`src/rtl/encoder_read_arbiter_if.sv`:
```
// Signal bundle between the encoder read arbiter, the four PID loops and the shared I2C master.
// The arbiter takes the master modport; the PID/I2C side takes the slave modport.
interface encoder_read_arbiter_if;
  logic [3:0]  ch_enable;
  logic [3:0]  prio_req;
  logic        err_clear;
  logic        i2c_busy;
  logic        i2c_done;
  logic        i2c_error;
  logic [11:0] i2c_rdata;
  logic        i2c_start;
  logic [1:0]  dev_sel;
  logic [47:0] angle_out;
  logic [3:0]  rd_done;
  logic [3:0]  timeout_err;
  logic [1:0]  active_ch;

  modport master (
    input  ch_enable, prio_req, err_clear, i2c_busy, i2c_done, i2c_error, i2c_rdata,
    output i2c_start, dev_sel, angle_out, rd_done, timeout_err, active_ch
  );

  modport slave (
    output ch_enable, prio_req, err_clear, i2c_busy, i2c_done, i2c_error, i2c_rdata,
    input  i2c_start, dev_sel, angle_out, rd_done, timeout_err, active_ch
  );
endinterface

```
`src/rtl/encoder_read_arbiter.sv`:
```
// Shares one I2C master among four wheel-encoder channels: round-robin polling with priority
// requests, per-channel angle latching with a read-done strobe, and hang recovery.
module encoder_read_arbiter #(
  parameter int unsigned SETTLE_CYCLES  = 8,
  parameter int unsigned TIMEOUT_CYCLES = 50000
) (
  input  logic                  clock,
  input  logic                  reset_n,
  encoder_read_arbiter_if.master bus
);

  localparam int unsigned SW = (SETTLE_CYCLES > 1) ? $clog2(SETTLE_CYCLES) : 1;
  localparam int unsigned TW = $clog2(TIMEOUT_CYCLES);
  localparam logic [SW-1:0] SETTLE_LAST  = SW'(SETTLE_CYCLES - 1);
  localparam logic [TW-1:0] TIMEOUT_LAST = TW'(TIMEOUT_CYCLES - 1);

  typedef enum logic [2:0] {
    IDLE,
    SELECT,
    START,
    WAIT,
    UPDATE,
    RECOVER
  } state_t;

  state_t        state_q, state_d;
  logic [1:0]    dev_sel_q, dev_sel_d;
  logic [1:0]    active_ch_q, active_ch_d;
  logic [SW-1:0] settle_q, settle_d;
  logic [TW-1:0] tmo_q, tmo_d;
  logic [11:0]   hold_q, hold_d;
  logic [47:0]   angle_q, angle_d;
  logic [3:0]    rd_done_q, rd_done_d;
  logic [3:0]    timeout_err_q, timeout_err_d;
  logic [3:0]    prio_pend_q, prio_pend_d;
  logic          start_q, start_d;
  logic [3:0]    pend_clr;
  logic [3:0]    err_set;
  logic [1:0]    next_ch;

  // Pending priority (lowest index) beats round-robin; the round-robin scan starts one past
  // the last serviced channel and reaches that channel itself last.
  function automatic logic [1:0] pick_channel(input logic [3:0] en, input logic [3:0] pend,
                                              input logic [1:0] last);
    logic [3:0] hot;
    logic [1:0] sel;
    logic       found;
    hot   = en & pend;
    sel   = last;
    found = 1'b0;
    if (hot != '0) begin
      for (int unsigned i = 0; i < 4; i++) begin
        if (!found && hot[i]) begin
          sel   = 2'(i);
          found = 1'b1;
        end
      end
    end else begin
      for (int unsigned i = 1; i <= 4; i++) begin
        if (!found && en[last + 2'(i)]) begin
          sel   = last + 2'(i);
          found = 1'b1;
        end
      end
    end
    return sel;
  endfunction

  always_comb begin
    state_d     = state_q;
    dev_sel_d   = dev_sel_q;
    active_ch_d = active_ch_q;
    settle_d    = settle_q;
    tmo_d       = tmo_q;
    hold_d      = hold_q;
    angle_d     = angle_q;
    rd_done_d   = '0;
    start_d     = 1'b0;
    pend_clr    = '0;
    err_set     = '0;
    next_ch     = pick_channel(bus.ch_enable, prio_pend_q, active_ch_q);

    case (state_q)
      IDLE: begin
        // Holding off while the bus is busy keeps dev_sel stable under a live transfer.
        if (bus.ch_enable != '0 && !bus.i2c_busy) begin
          dev_sel_d   = next_ch;
          active_ch_d = next_ch;
          settle_d    = '0;
          state_d     = SELECT;
        end
      end
      SELECT: begin
        if (settle_q == SETTLE_LAST) begin
          state_d = START;
        end else begin
          settle_d = settle_q + SW'(1);
        end
      end
      START: begin
        if (!bus.i2c_busy) begin
          start_d = 1'b1;
          tmo_d   = '0;
          state_d = WAIT;
        end
      end
      WAIT: begin
        if (bus.i2c_error) begin
          state_d = IDLE;
        end else if (bus.i2c_done) begin
          hold_d  = bus.i2c_rdata;
          state_d = UPDATE;
        end else if (tmo_q == TIMEOUT_LAST) begin
          err_set[active_ch_q]  = 1'b1;
          pend_clr[active_ch_q] = 1'b1;
          state_d               = RECOVER;
        end else begin
          tmo_d = tmo_q + TW'(1);
        end
      end
      UPDATE: begin
        pend_clr[active_ch_q] = 1'b1;
        if (bus.ch_enable[active_ch_q]) begin
          angle_d[active_ch_q*12 +: 12] = hold_q;
          rd_done_d[active_ch_q]        = 1'b1;
        end
        state_d = IDLE;
      end
      RECOVER: begin
        if (!bus.i2c_busy) begin
          state_d = IDLE;
        end
      end
      default: state_d = IDLE;
    endcase

    prio_pend_d   = (prio_pend_q & ~pend_clr) | bus.prio_req;
    timeout_err_d = (bus.err_clear ? '0 : timeout_err_q) | err_set;
  end

  always_ff @(posedge clock or negedge reset_n) begin
    if (!reset_n) begin
      state_q       <= IDLE;
      dev_sel_q     <= '0;
      active_ch_q   <= 2'd3;
      settle_q      <= '0;
      tmo_q         <= '0;
      hold_q        <= '0;
      angle_q       <= '0;
      rd_done_q     <= '0;
      timeout_err_q <= '0;
      prio_pend_q   <= '0;
      start_q       <= 1'b0;
    end else begin
      state_q       <= state_d;
      dev_sel_q     <= dev_sel_d;
      active_ch_q   <= active_ch_d;
      settle_q      <= settle_d;
      tmo_q         <= tmo_d;
      hold_q        <= hold_d;
      angle_q       <= angle_d;
      rd_done_q     <= rd_done_d;
      timeout_err_q <= timeout_err_d;
      prio_pend_q   <= prio_pend_d;
      start_q       <= start_d;
    end
  end

  assign bus.i2c_start   = start_q;
  assign bus.dev_sel     = dev_sel_q;
  assign bus.angle_out   = angle_q;
  assign bus.rd_done     = rd_done_q;
  assign bus.timeout_err = timeout_err_q;
  assign bus.active_ch   = active_ch_q;

endmodule

```
`src/flat_wrapper.sv`:
```
// flat-port wrapper written by rule: the top's interface ports become plain ports
module encoder_read_arbiter_flat 
#(
  parameter int unsigned SETTLE_CYCLES  = 8,
  parameter int unsigned TIMEOUT_CYCLES = 50000
)
  (clock, reset_n, bus_ch_enable, bus_prio_req, bus_err_clear, bus_i2c_busy, bus_i2c_done, bus_i2c_error, bus_i2c_rdata, bus_i2c_start, bus_dev_sel, bus_angle_out, bus_rd_done, bus_timeout_err, bus_active_ch);
  encoder_read_arbiter_if bus_i ();
  input  logic clock;
  input  logic reset_n;
  input wire logic [$bits(bus_i.ch_enable)-1:0] bus_ch_enable;
  input wire logic [$bits(bus_i.prio_req)-1:0] bus_prio_req;
  input wire logic [$bits(bus_i.err_clear)-1:0] bus_err_clear;
  input wire logic [$bits(bus_i.i2c_busy)-1:0] bus_i2c_busy;
  input wire logic [$bits(bus_i.i2c_done)-1:0] bus_i2c_done;
  input wire logic [$bits(bus_i.i2c_error)-1:0] bus_i2c_error;
  input wire logic [$bits(bus_i.i2c_rdata)-1:0] bus_i2c_rdata;
  output wire logic [$bits(bus_i.i2c_start)-1:0] bus_i2c_start;
  output wire logic [$bits(bus_i.dev_sel)-1:0] bus_dev_sel;
  output wire logic [$bits(bus_i.angle_out)-1:0] bus_angle_out;
  output wire logic [$bits(bus_i.rd_done)-1:0] bus_rd_done;
  output wire logic [$bits(bus_i.timeout_err)-1:0] bus_timeout_err;
  output wire logic [$bits(bus_i.active_ch)-1:0] bus_active_ch;
  assign bus_i.ch_enable = bus_ch_enable;
  assign bus_i.prio_req = bus_prio_req;
  assign bus_i.err_clear = bus_err_clear;
  assign bus_i.i2c_busy = bus_i2c_busy;
  assign bus_i.i2c_done = bus_i2c_done;
  assign bus_i.i2c_error = bus_i2c_error;
  assign bus_i.i2c_rdata = bus_i2c_rdata;
  assign bus_i2c_start = bus_i.i2c_start;
  assign bus_dev_sel = bus_i.dev_sel;
  assign bus_angle_out = bus_i.angle_out;
  assign bus_rd_done = bus_i.rd_done;
  assign bus_timeout_err = bus_i.timeout_err;
  assign bus_active_ch = bus_i.active_ch;
  encoder_read_arbiter #(.SETTLE_CYCLES(SETTLE_CYCLES), .TIMEOUT_CYCLES(TIMEOUT_CYCLES)) u_core (.clock(clock), .reset_n(reset_n), .bus(bus_i));
endmodule
```
`config.mk`:
```
export PLATFORM = ihp-sg13g2
export DESIGN_NAME = encoder_read_arbiter_flat
export DESIGN_NICKNAME = d
export VERILOG_FILES = /design/src/rtl/encoder_read_arbiter_if.sv /design/src/rtl/encoder_read_arbiter.sv /design/src/flat_wrapper.sv
export SDC_FILE = /design/constraint.sdc
export NUM_CORES = 1
export LEC_CHECK = 0
export ABC_AREA = 0
export BUFFER_PORTS_ARGS = -buffer_cell sg13g2_buf_2
export CAP_MARGIN = 20
export CORE_MARGIN = 24
export CORE_UTILIZATION = 61
export CTS_BUF_LIST = sg13g2_buf_4
export CTS_CLUSTER_DIAMETER = 30
export CTS_CLUSTER_SIZE = 5
export DETAILED_ROUTE_END_ITERATION = 10
export GPL_TIMING_DRIVEN = 1
export PLACE_DENSITY = 0.89
export SLEW_MARGIN = 20
export SYNTH_ARGS = -nofsm -noshare
export SYNTH_HDL_FRONTEND = slang
export SYNTH_SLANG_ARGS = --single-unit
```
`constraint.sdc`:
```
create_clock -name clock -period 2 [get_ports clock]
set_input_delay 0.2 -clock clock [delete_from_list [all_inputs] [get_ports clock]]
set_output_delay 0.2 -clock clock [all_outputs]
set_load 0.02 [all_outputs]
```
==> results of run 1 <==
## cells in the mapped netlist, drive strengths merged, types with 3 or more instances
cell type	number	area, sq um
nand2b	6	54.4
mux2	66	1200
o21ai	20	181
a21oi	16	145
nand2	15	109
a22oi	4	43.4
inv	19	103
nor2	18	131
nor3	5	52.6
a21o	12	152
nor4	7	87.1
nand3b	3	38.1
and3	5	63.5
and4	3	43.5
nor2b	4	36.3
buf	18	161
or3	6	79.8
dfrbpq	99	4850
and2	10	90.7
nand4	12	131
nand3	14	127
a221oi	4	58.1
## worst min path at each step
stage                                        startpoint                                  end  slack [ns]  cells after the start
CTS                                     bus_prio_req[1]      u_core.prio_pend_q[1]$_DFF_PN0_        0.05                      2
finish                                  bus_prio_req[1]      u_core.prio_pend_q[1]$_DFF_PN0_        0.07                      2
detailed placement  u_core.bus.timeout_err[0]$_DFF_PN0_  u_core.bus.timeout_err[0]$_DFF_PN0_        0.29                      2
floorplan                u_core.settle_q[2]$_DFFE_PN0P_       u_core.settle_q[2]$_DFFE_PN0P_        0.27                      2
global placement      u_core.bus.dev_sel[0]$_DFFE_PN0P_    u_core.bus.dev_sel[0]$_DFFE_PN0P_        0.28                      2
global route                            bus_prio_req[1]      u_core.prio_pend_q[1]$_DFF_PN0_        0.03                      2
## critical path, cell delays in order (launching register included)
cell and delay, ns:
dfrbpq_1 0.25, and4_1 0.29, nand4_1 0.27, nor4_1 0.41, o21ai_1 0.14, a21o_1 0.14
## final cells by class
type	instances	area (sq um)	area share, %
sequential	99	4850	52.9
timing repair buffer	119	1020	11.1
inverter	19	103	1.13
multi-input combinational	234	2870	31.4
clock inverter	13	70.8	0.772
clock buffer	17	247	2.69
## logic make-up (layout without fill, tap and decap cells)
family          count (synthesis)  in the layout  share of synthesized area, %
simple gates                  111            111                          13.5
mux                            66             66                          15.0
compound gates                 56             56                          7.27
xor+xnor                        1              1                         0.182
buf+inv                        37            168                          3.32
flops                          99             99                          60.7
## flip-flops by register name, indices dropped and copies added (netlist names)
register / count
u_core.bus.active_ch: 2
u_core.bus.angle_out: 48
u_core.bus.dev_sel: 2
u_core.bus.i2c_start: 1
u_core.bus.rd_done: 4
u_core.bus.timeout_err: 4
u_core.hold_q: 12
u_core.prio_pend_q: 4
u_core.settle_q: 3
u_core.state_q: 3
u_core.tmo_q: 16
## per-stage QoR
stage	worst slack (ns)	power, mW
2_1_floorplan	0.694	4.19
3_3_place_gp	0.513	4.62
3_5_place_dp	0.432	4.68
4_1_cts	0.401	5.44
5_1_grt	0.311	5.65
6_report	0.381	5.42
## per-layer routing
metal	global-route usage, %	wire, um	vias to the layer above
Metal1	-	-	1659
Metal2	21.0	8450	1544
Metal3	12.4	6770	83
Metal4	0	389	0
Metal5	0	0	-
## power breakdown
part / switching [mW] / total [mW] / internal, mW
registers: 0.263 / 3.58 / 3.31
logic: 0.608 / 1.07 / 0.467
clock network: 0.436 / 0.767 / 0.331
total: 1.31 / 5.42 / 4.11
==> impl_metrics.json, run 1 <==
{
  "max_clock_freq_ghz": 0.618,
  "holdBufCountCts": 0,
  "critPathRequiredTime_ns": 2.18,
  "outcome": "finished with violations",
  "drv_cap": 0,
  "wirelength_mm": 15.6,
  "synth_flop_cell": "dfrbpq_1",
  "first_iter_violations": 184,
  "fin_crit_sh_pct": 81.0,
  "start_kind": "flip-flop",
  "hold_viol": 0,
  "num_rows": 29,
  "powerDensity_nw_per_um2": 591,
  "io_pins": 87,
  "numPortBuffers": 86,
  "drv_fanout": 1,
  "slew_viol_final": 0,
  "wl_per_cell_um": 31.2,
  "final_util_pct": 73.2,
  "finalSetupViolCount": 0,
  "drive_gt1_share_pct": 21.4,
  "violations": "fanout limit",
  "layout_min_cycle_time_ns": 1.62,
  "p_leak_nw": 273,
  "cts.sinks": 99,
  "synth_area_sq_um": 7990,
  "cts_tree": "done",
  "design_area_sq_um": 9160,
  "fillers": 496,
  "routed-via-count": 3286,
  "layout.cells.non_filler": 501,
  "fp.dieW_um": 162,
  "coreArea_sq_um": 12500,
  "taps": 0,
  "r2r_slack_ns": 0.38,
  "cts_buffer_depth": 2,
  "grt_pass1_wl_mm": 23.9,
  "ir_drop_mv": 6.50,
  "root_buffer": "buf_4",
  "yosysSeqAreaShare_pct": 60.7,
  "r2r_start": "u_core.tmo_q[0]$_DFFE_PN0P_",
  "layout_common_cells": "dfrbpq_1, buf_2, mux2_1",
  "ys_types": 31,
  "rsz0062_at_grt": "no",
  "startpoint": "u_core.tmo_q[0]$_DFFE_PN0P_",
  "htree_levels": 4,
  "cp.arrival_ns": 1.80,
  "r2r-end": "u_core.prio_pend_q[3]$_DFF_PN0_",
  "antenna_found_initial": 0,
  "grt_pass1_vias": 3338,
  "drcViolationCount": 0,
  "hold_path.class": "in2reg",
  "clk_latency_ns": 0.29,
  "place_congestion": 0.564,
  "worstMarginPinSlew_ns": 0.416,
  "crit_type": "reg2reg",
  "timing.hold.ws_ns": 0.0656,
  "syn-instance-count": 370,
  "tns_ns": 0,
  "ys_warn_count": 1,
  "cts-resized-gates": 0,
  "mostFrequentLayoutCell": "dfrbpq_1",
  "grt_usage_pct": 8.11,
  "critPathCaptureType": "flip-flop",
  "synth-seq-cells": 99,
  "fin_skew_ns": 0.00632,
  "via_per_inst": 6.56,
  "overflow": 0,
  "dp.cells": 471,
  "relSlewSlack_pct": 83.4,
  "syn_nets": 396,
  "ant_nets": 0,
  "fp.dieArea_sq_um": 26400,
  "grt_max_degree": 17,
  "hpwl_mm": 12.2,
  "die_y_um": 162,
  "area_growth_pct": 14.7,
  "avgSynthCellArea_sq_um": 21.6,
  "cp_max_fo": 7,
  "postCtsSetupBuffers": 0,
  "start_util_pct": 63.8,
  "firstDrtPassIters": 4,
  "antenna_cells": 0,
  "nets": 516,
  "endpoint": "u_core.prio_pend_q[3]$_DFF_PN0_",
  "rr_worst_depth": 5,
  "dpl-instance-area_sq_um": 8850,
  "numCtsBuffers": 17,
  "clk_pin_slew_ns": 0.05
}
(Power assumes the default switching activity.)
==> inputs of run 2 (changes only) <==
--- a/config.mk
+++ b/config.mk
@@ -5,17 +5,17 @@
 export SDC_FILE = /design/constraint.sdc
 export NUM_CORES = 1
 export LEC_CHECK = 0
-export ABC_AREA = 0
+export ABC_AREA = 1
 export BUFFER_PORTS_ARGS = -buffer_cell sg13g2_buf_2
 export CAP_MARGIN = 20
 export CORE_MARGIN = 24
-export CORE_UTILIZATION = 61
+export CORE_UTILIZATION = 57
 export CTS_BUF_LIST = sg13g2_buf_4
 export CTS_CLUSTER_DIAMETER = 30
 export CTS_CLUSTER_SIZE = 5
 export DETAILED_ROUTE_END_ITERATION = 10
 export GPL_TIMING_DRIVEN = 1
-export PLACE_DENSITY = 0.89
+export PLACE_DENSITY = 0.84
 export SLEW_MARGIN = 20
 export SYNTH_ARGS = -nofsm -noshare
 export SYNTH_HDL_FRONTEND = slang
==> constraint.sdc (replaced) <==
create_clock -name clock -period 1.6 [get_ports clock]
set_input_delay 0.16 -clock clock [delete_from_list [all_inputs] [get_ports clock]]
set_output_delay 0.16 -clock clock [all_outputs]
set_load 0.02 [all_outputs]
==> impl_metrics.json, run 2 <==
{
  "rsz0062_at_grt": "no",
  "avgSynthCellArea_sq_um": 16.6,
  "place_congestion": 0.558,
  "critPathRequiredTime_ns": 1.75,
  "antenna_found_initial": 0,
  "largest_reg_flops": 48,
  "start_kind": "flip-flop",
  "routed-via-count": 3717,
  "dpl-instance-area_sq_um": 8940,
  "synth.top_cells.by_count": "dfrbpq_1, nand2_1, o21ai_1, inv_1, nor2_1",
  "root_buffer": "buf_4",
  "drv_cap": 0,
  "critPathCaptureType": "flip-flop",
  "synth.most_common_cell": "dfrbpq_1",
  "cp.arrival_ns": 1.56,
  "crit_type": "reg2reg",
  "pre_cts_ws_ns": 0.220,
  "syn-instance-count": 481,
  "synth_flop_cell": "dfrbpq_1",
  "fp.dieW_um": 166,
  "worstPathCellList": "buf_1 -> o21ai_1 -> a21o_1 -> nand2_2 -> buf_1 -> o21ai_1",
  "cp_max_fo": 8,
  "violations": "fanout limit",
  "grt_pass1_vias": 3783,
  "via_per_inst": 5.91,
  "outcome": "finished with violations",
  "coreArea_sq_um": 13400,
  "drive_gt1_share_pct": 20.3,
  "htree_levels": 4,
  "powerDensity_nw_per_um2": 823,
  "dp.cells": 595,
  "slowest_stage": "o21ai_1",
  "nets": 644,
  "design_area_sq_um": 9320,
  "start_util_pct": 59.5,
  "clk_latency_ns": 0.29,
  "fin_skew_ns": 0.00858,
  "num_rows": 30,
  "synth_top_area_cell": "dfrbpq_1",
  "layout_common_cells": "dfrbpq_1, nand2_1, buf_2",
  "overflow": 0,
  "synth_area_leaders": "dfrbpq_1, nand2_1, o21ai_1, nor2_1, inv_1",
  "numPortBuffers": 86,
  "grt_pass1_wl_mm": 25.2,
  "ys_warn_count": 1,
  "cpPeakStageDelay_ns": 0.24,
  "cts_tree": "done",
  "finalSetupViolCount": 0,
  "taps": 0,
  "firstDrtPassIters": 5,
  "syn_nets": 507,
  "synth_area_sq_um": 7970,
  "max_clock_freq_ghz": 0.711,
  "yosysSeqAreaShare_pct": 60.9,
  "die_y_um": 166,
  "path_buf_inv": 2,
  "fp.dieArea_sq_um": 27600,
  "ant_nets": 0,
  "drcViolationCount": 0,
  "io_pins": 87,
  "finalWorstSetupSlack_ns": 0.194,
  "timing.hold.ws_ns": 0.0424,
  "grt_usage_pct": 7.90,
  "p_leak_nw": 305,
  "wirelength_mm": 16.0,
  "layout.cells.non_filler": 629,
  "slew_viol_final": 0,
  "area_growth_pct": 17.0,
  "fin_crit_sh_pct": 87.9,
  "synth_top_area_share_pct": 60.9,
  "cts.sinks": 99,
  "relSlewSlack_pct": 87.8,
  "worstMarginPinSlew_ns": 0.306,
  "ir_drop_mv": 11.1,
  "grt_max_degree": 17,
  "postCtsSetupBuffers": 0,
  "tns_ns": 0,
  "cts_buffer_depth": 2,
  "antenna_cells": 0,
  "cts-resized-gates": 0,
  "path_delay_family": "compound AO/OA/AOI/OAI gates",
  "drv_fanout": 1,
  "wl_per_cell_um": 25.5,
  "hold_path.class": "in2reg",
  "numCtsBuffers": 17,
  "layout_min_cycle_time_ns": 1.41,
  "hold_viol": 0,
  "hpwl_mm": 12.9,
  "clk_pin_slew_ns": 0.05,
  "mostFrequentLayoutCell": "dfrbpq_1",
  "synth-seq-cells": 99,
  "ys_types": 26,
  "first_iter_violations": 336
}
run 2: report_power, final:
group / internal (mW) / total [mW] / switching (mW)
combinational: 0.682 / 2.00 / 1.31
clock: 0.413 / 0.954 / 0.540
sequential: 4.41 / 4.72 / 0.305
run 2: per-stage QoR:
| stage | total power, mW | utilization, % |
|---|---|---|
| after global routing | 8.06 | 69.6 |
| after CTS | 7.69 | 69.1 |
| after global placement | 6.63 | 66.7 |
| after detailed placement | 6.76 | 66.7 |
| after floorplan | 5.89 | - |
| final | 7.67 | 69.6 |
run 2: per-layer routing:
| layer | GRT usage, % | wire length (um) | vias to the layer above |
|---|---|---|---|
| Metal1 | - | - | 1918 |
| Metal2 | 20.3 | 8610 | 1724 |
| Metal3 | 12.2 | 7070 | 73 |
| Metal4 | 0 | 368 | 2 |
| Metal5 | 0 | 2 | - |
run 2: final cells by class:
type	count	area, sq um
clock buffers	17	247
fillers	646	4070
multi-input cells	308	2640
inverters	62	374
repair buffers	130	1140
flip-flops and latches	99	4850
clock inverters	13	70.8
run 2: worst register-to-register path, delay by kind of cell, from the launching register on:
kind / cells / stage delay, ns
AO/OA/AOI/OAI: 3 / 0.56
buffers and inverters: 2 / 0.34
flip-flops: 1 / 0.22
AND/OR/NAND/NOR: 1 / 0.14
run 2: timing repair:
| action | CTS | global route |
|---|---|---|
| endpoints found under the hold margin | 0 | 4 |
| endpoints found under the setup margin | 0 | 0 |
| hold buffers | 0 | 4 |
run 2: cell families after synthesis:
logic type | synth area share, %
buffers and inverters | 6.04
xor gates and xnor gates | 0.182
and+or+nand+nor | 20.2
DFF | 60.9
AOI/OAI and AO/OA | 12.8
run 2: worst paths after layout:
check                                                     from                                    to  slack, ns  cells past startpoint
max                        u_core.bus.active_ch[0]$_DFFE_PN1P_  u_core.bus.angle_out[21]$_DFFE_PN0P_       0.19                      6
min                                              bus_err_clear   u_core.bus.timeout_err[0]$_DFF_PN0_       0.04                      2
max reg2reg                u_core.bus.active_ch[0]$_DFFE_PN1P_  u_core.bus.angle_out[21]$_DFFE_PN0P_       0.19                      6
min reg2reg                u_core.bus.timeout_err[1]$_DFF_PN0_   u_core.bus.timeout_err[1]$_DFF_PN0_       0.29                      2
max in group asynchronous                              reset_n   u_core.bus.timeout_err[1]$_DFF_PN0_       1.00                      3
min in group asynchronous                              reset_n  u_core.bus.angle_out[21]$_DFFE_PN0P_       0.24                      2
==> inputs of run 3 (changes only) <==
--- a/config.mk
+++ b/config.mk
@@ -6,13 +6,12 @@
 export NUM_CORES = 1
 export LEC_CHECK = 0
 export ABC_AREA = 1
-export BUFFER_PORTS_ARGS = -buffer_cell sg13g2_buf_2
+export BUFFER_PORTS_ARGS = -buffer_cell sg13g2_buf_4
 export CAP_MARGIN = 20
 export CORE_MARGIN = 24
 export CORE_UTILIZATION = 57
 export CTS_BUF_LIST = sg13g2_buf_4
 export CTS_CLUSTER_DIAMETER = 30
-export CTS_CLUSTER_SIZE = 5
 export DETAILED_ROUTE_END_ITERATION = 10
 export GPL_TIMING_DRIVEN = 1
 export PLACE_DENSITY = 0.84
==> impl_metrics.json, run 3 (synthesized netlist as in run 2, its figures left out) <==
{
  "grt_pass1_vias": 3754,
  "cts_tree": "done",
  "cp_max_fo": 8,
  "fin_crit_sh_pct": 85.4,
  "hold_path.class": "in2reg",
  "taps": 0,
  "drcViolationCount": 0,
  "antenna_cells": 0,
  "cts.sinks": 99,
  "hold_start": "bus_i2c_rdata[11]",
  "largest_reg_flops": 48,
  "grt_max_degree": 17,
  "multi_input_area_sq_um": 2640,
  "numCtsBuffers": 17,
  "clk_pin_slew_ns": 0.05,
  "wl_per_cell_um": 25.5,
  "layout_min_cycle_time_ns": 1.37,
  "dp.cells": 600,
  "max_clock_freq_ghz": 0.731,
  "io_pins": 87,
  "worstPathCellList": "inv_1 -> nand3_1 -> nor2b_1 -> nand2_1 -> buf_1 -> buf_1 -> o21ai_1",
  "fp.dieArea_sq_um": 27600,
  "fp.dieW_um": 166,
  "htree_levels": 4,
  "critPathCaptureType": "flip-flop",
  "final_util_pct": 73.4,
  "clk_latency_ns": 0.30,
  "root_buffer": "buf_4",
  "r2r-end": "u_core.bus.angle_out[47]$_DFFE_PN0P_",
  "layout.cells.non_filler": 635,
  "fin_skew_ns": 0.0112,
  "cts_buffer_depth": 2,
  "start_kind": "flip-flop",
  "powerDensity_nw_per_um2": 801,
  "violations": "fanout limit",
  "nets": 650,
  "p_leak_nw": 288,
  "slowest_stage": "dfrbpq_1",
  "start_util_pct": 59.5,
  "via_per_inst": 5.80,
  "tns_ns": 0,
  "antenna_found_initial": 0,
  "regArea_sq_um": 4850,
  "cp.arrival_ns": 1.52,
  "relSlewSlack_pct": 87.8,
  "firstDrtPassIters": 4,
  "crit_type": "reg2reg",
  "worstMarginPinSlew_ns": 0.306,
  "mostFrequentLayoutCell": "buf_4",
  "coreArea_sq_um": 13400,
  "routed-via-count": 3682,
  "finalSetupViolCount": 0,
  "hold_viol": 0,
  "rr_worst_depth": 7,
  "wirelength_mm": 16.2,
  "overflow": 0,
  "hpwl_mm": 13.3,
  "cpPeakStageDelay_ns": 0.25,
  "path_delay_family": "simple AND/OR/NAND/NOR gates",
  "min_to": "u_core.hold_q[11]$_DFFE_PN0P_",
  "power_mw": 7.87,
  "ir_drop_mv": 11.9,
  "ant_nets": 0,
  "timing.hold.ws_ns": 0.0474,
  "num_rows": 30,
  "numPortBuffers": 86,
  "critPathRequiredTime_ns": 1.76,
  "grt_pass1_wl_mm": 25.3,
  "r2r_slack_ns": 0.23,
  "drv_fanout": 1,
  "postCtsSetupBuffers": 0,
  "outcome": "finished with violations",
  "area_growth_pct": 23.4,
  "rsz0062_at_grt": "no",
  "drv_cap": 0,
  "drive_gt1_share_pct": 20.0,
  "worstHoldPathCells": 3,
  "r2r_start": "u_core.state_q[0]$_DFFE_PN0P_",
  "path_buf_inv": 3,
  "die_y_um": 166,
  "fillers": 593,
  "place_congestion": 0.550,
  "layout_common_cells": "buf_4, dfrbpq_1, nand2_1",
  "slew_viol_final": 0,
  "first_iter_violations": 323,
  "crit_top_cell": "buf_1",
  "grt_usage_pct": 7.92
}
run 3: cell count changes in the layout (fill, tap and decap cells not counted), sizes merged:
cell	change
buf	+5
dlygate4sd3	+1
run 3: timing repair:
item                      CTS  global route
hold buffers                1             4
hold endpoints to repair    1             5
resized for setup           0             0
run 3: final cells by class:
cell class / instances / share of cell area, %
multi-input combinational: 308 / 26.8
timing repair buffer: 136 / 16.8
sequential: 99 / 49.3
clock buffer: 17 / 2.51
inverter: 62 / 3.80
clock inverter: 13 / 0.720
run 3: where the power goes:
part / internal, mW / switching [mW] / total (mW)
registers: 4.41 / 0.330 / 4.74
clock network: 0.413 / 0.532 / 0.945
logic: 0.901 / 1.28 / 2.18
run 3: how the worst max path moves through the flow:
stage                                              from                                   end  slack, ns  depth (start not counted)
global placement            u_core.tmo_q[2]$_DFFE_PN0P_          u_core.tmo_q[15]$_DFFE_PN0P_       0.31                          9
finish                    u_core.state_q[0]$_DFFE_PN0P_  u_core.bus.angle_out[47]$_DFFE_PN0P_       0.23                          7
floorplan                   u_core.tmo_q[2]$_DFFE_PN0P_          u_core.tmo_q[15]$_DFFE_PN0P_       0.43                          9
CTS                 u_core.bus.active_ch[1]$_DFFE_PN1P_  u_core.bus.angle_out[47]$_DFFE_PN0P_       0.24                          7
global route                u_core.tmo_q[2]$_DFFE_PN0P_          u_core.tmo_q[11]$_DFFE_PN0P_       0.08                          9
detailed placement        u_core.state_q[0]$_DFFE_PN0P_  u_core.bus.angle_out[37]$_DFFE_PN0P_       0.26                          7
run 3: worst register-to-register path, delay by kind of cell, from the launching register on:
family | cells | stage delay [ns]
simple gates | 3 | 0.53
buf+inv | 3 | 0.34
flops | 1 | 0.25
compound gates | 1 | 0.11
run 3: per-layer routing:
metal | routed length [um] | global-route usage, % | vias to the layer above
Metal2 | 8600 | 20.3 | 1663
Metal5 | 0 | 0 | -
Metal1 | - | - | 1928
Metal3 | 6980 | 12.2 | 91
Metal4 | 602 | 0.0319 | 0
run 3: stage by stage:
step           worst slack, ns  cell area [sq um]
6_report                 0.233               9830
5_1_grt                 0.0752               9830
4_1_cts                  0.237               9770
3_5_place_dp             0.263               9430
3_3_place_gp             0.313               9430
2_1_floorplan            0.426               7970
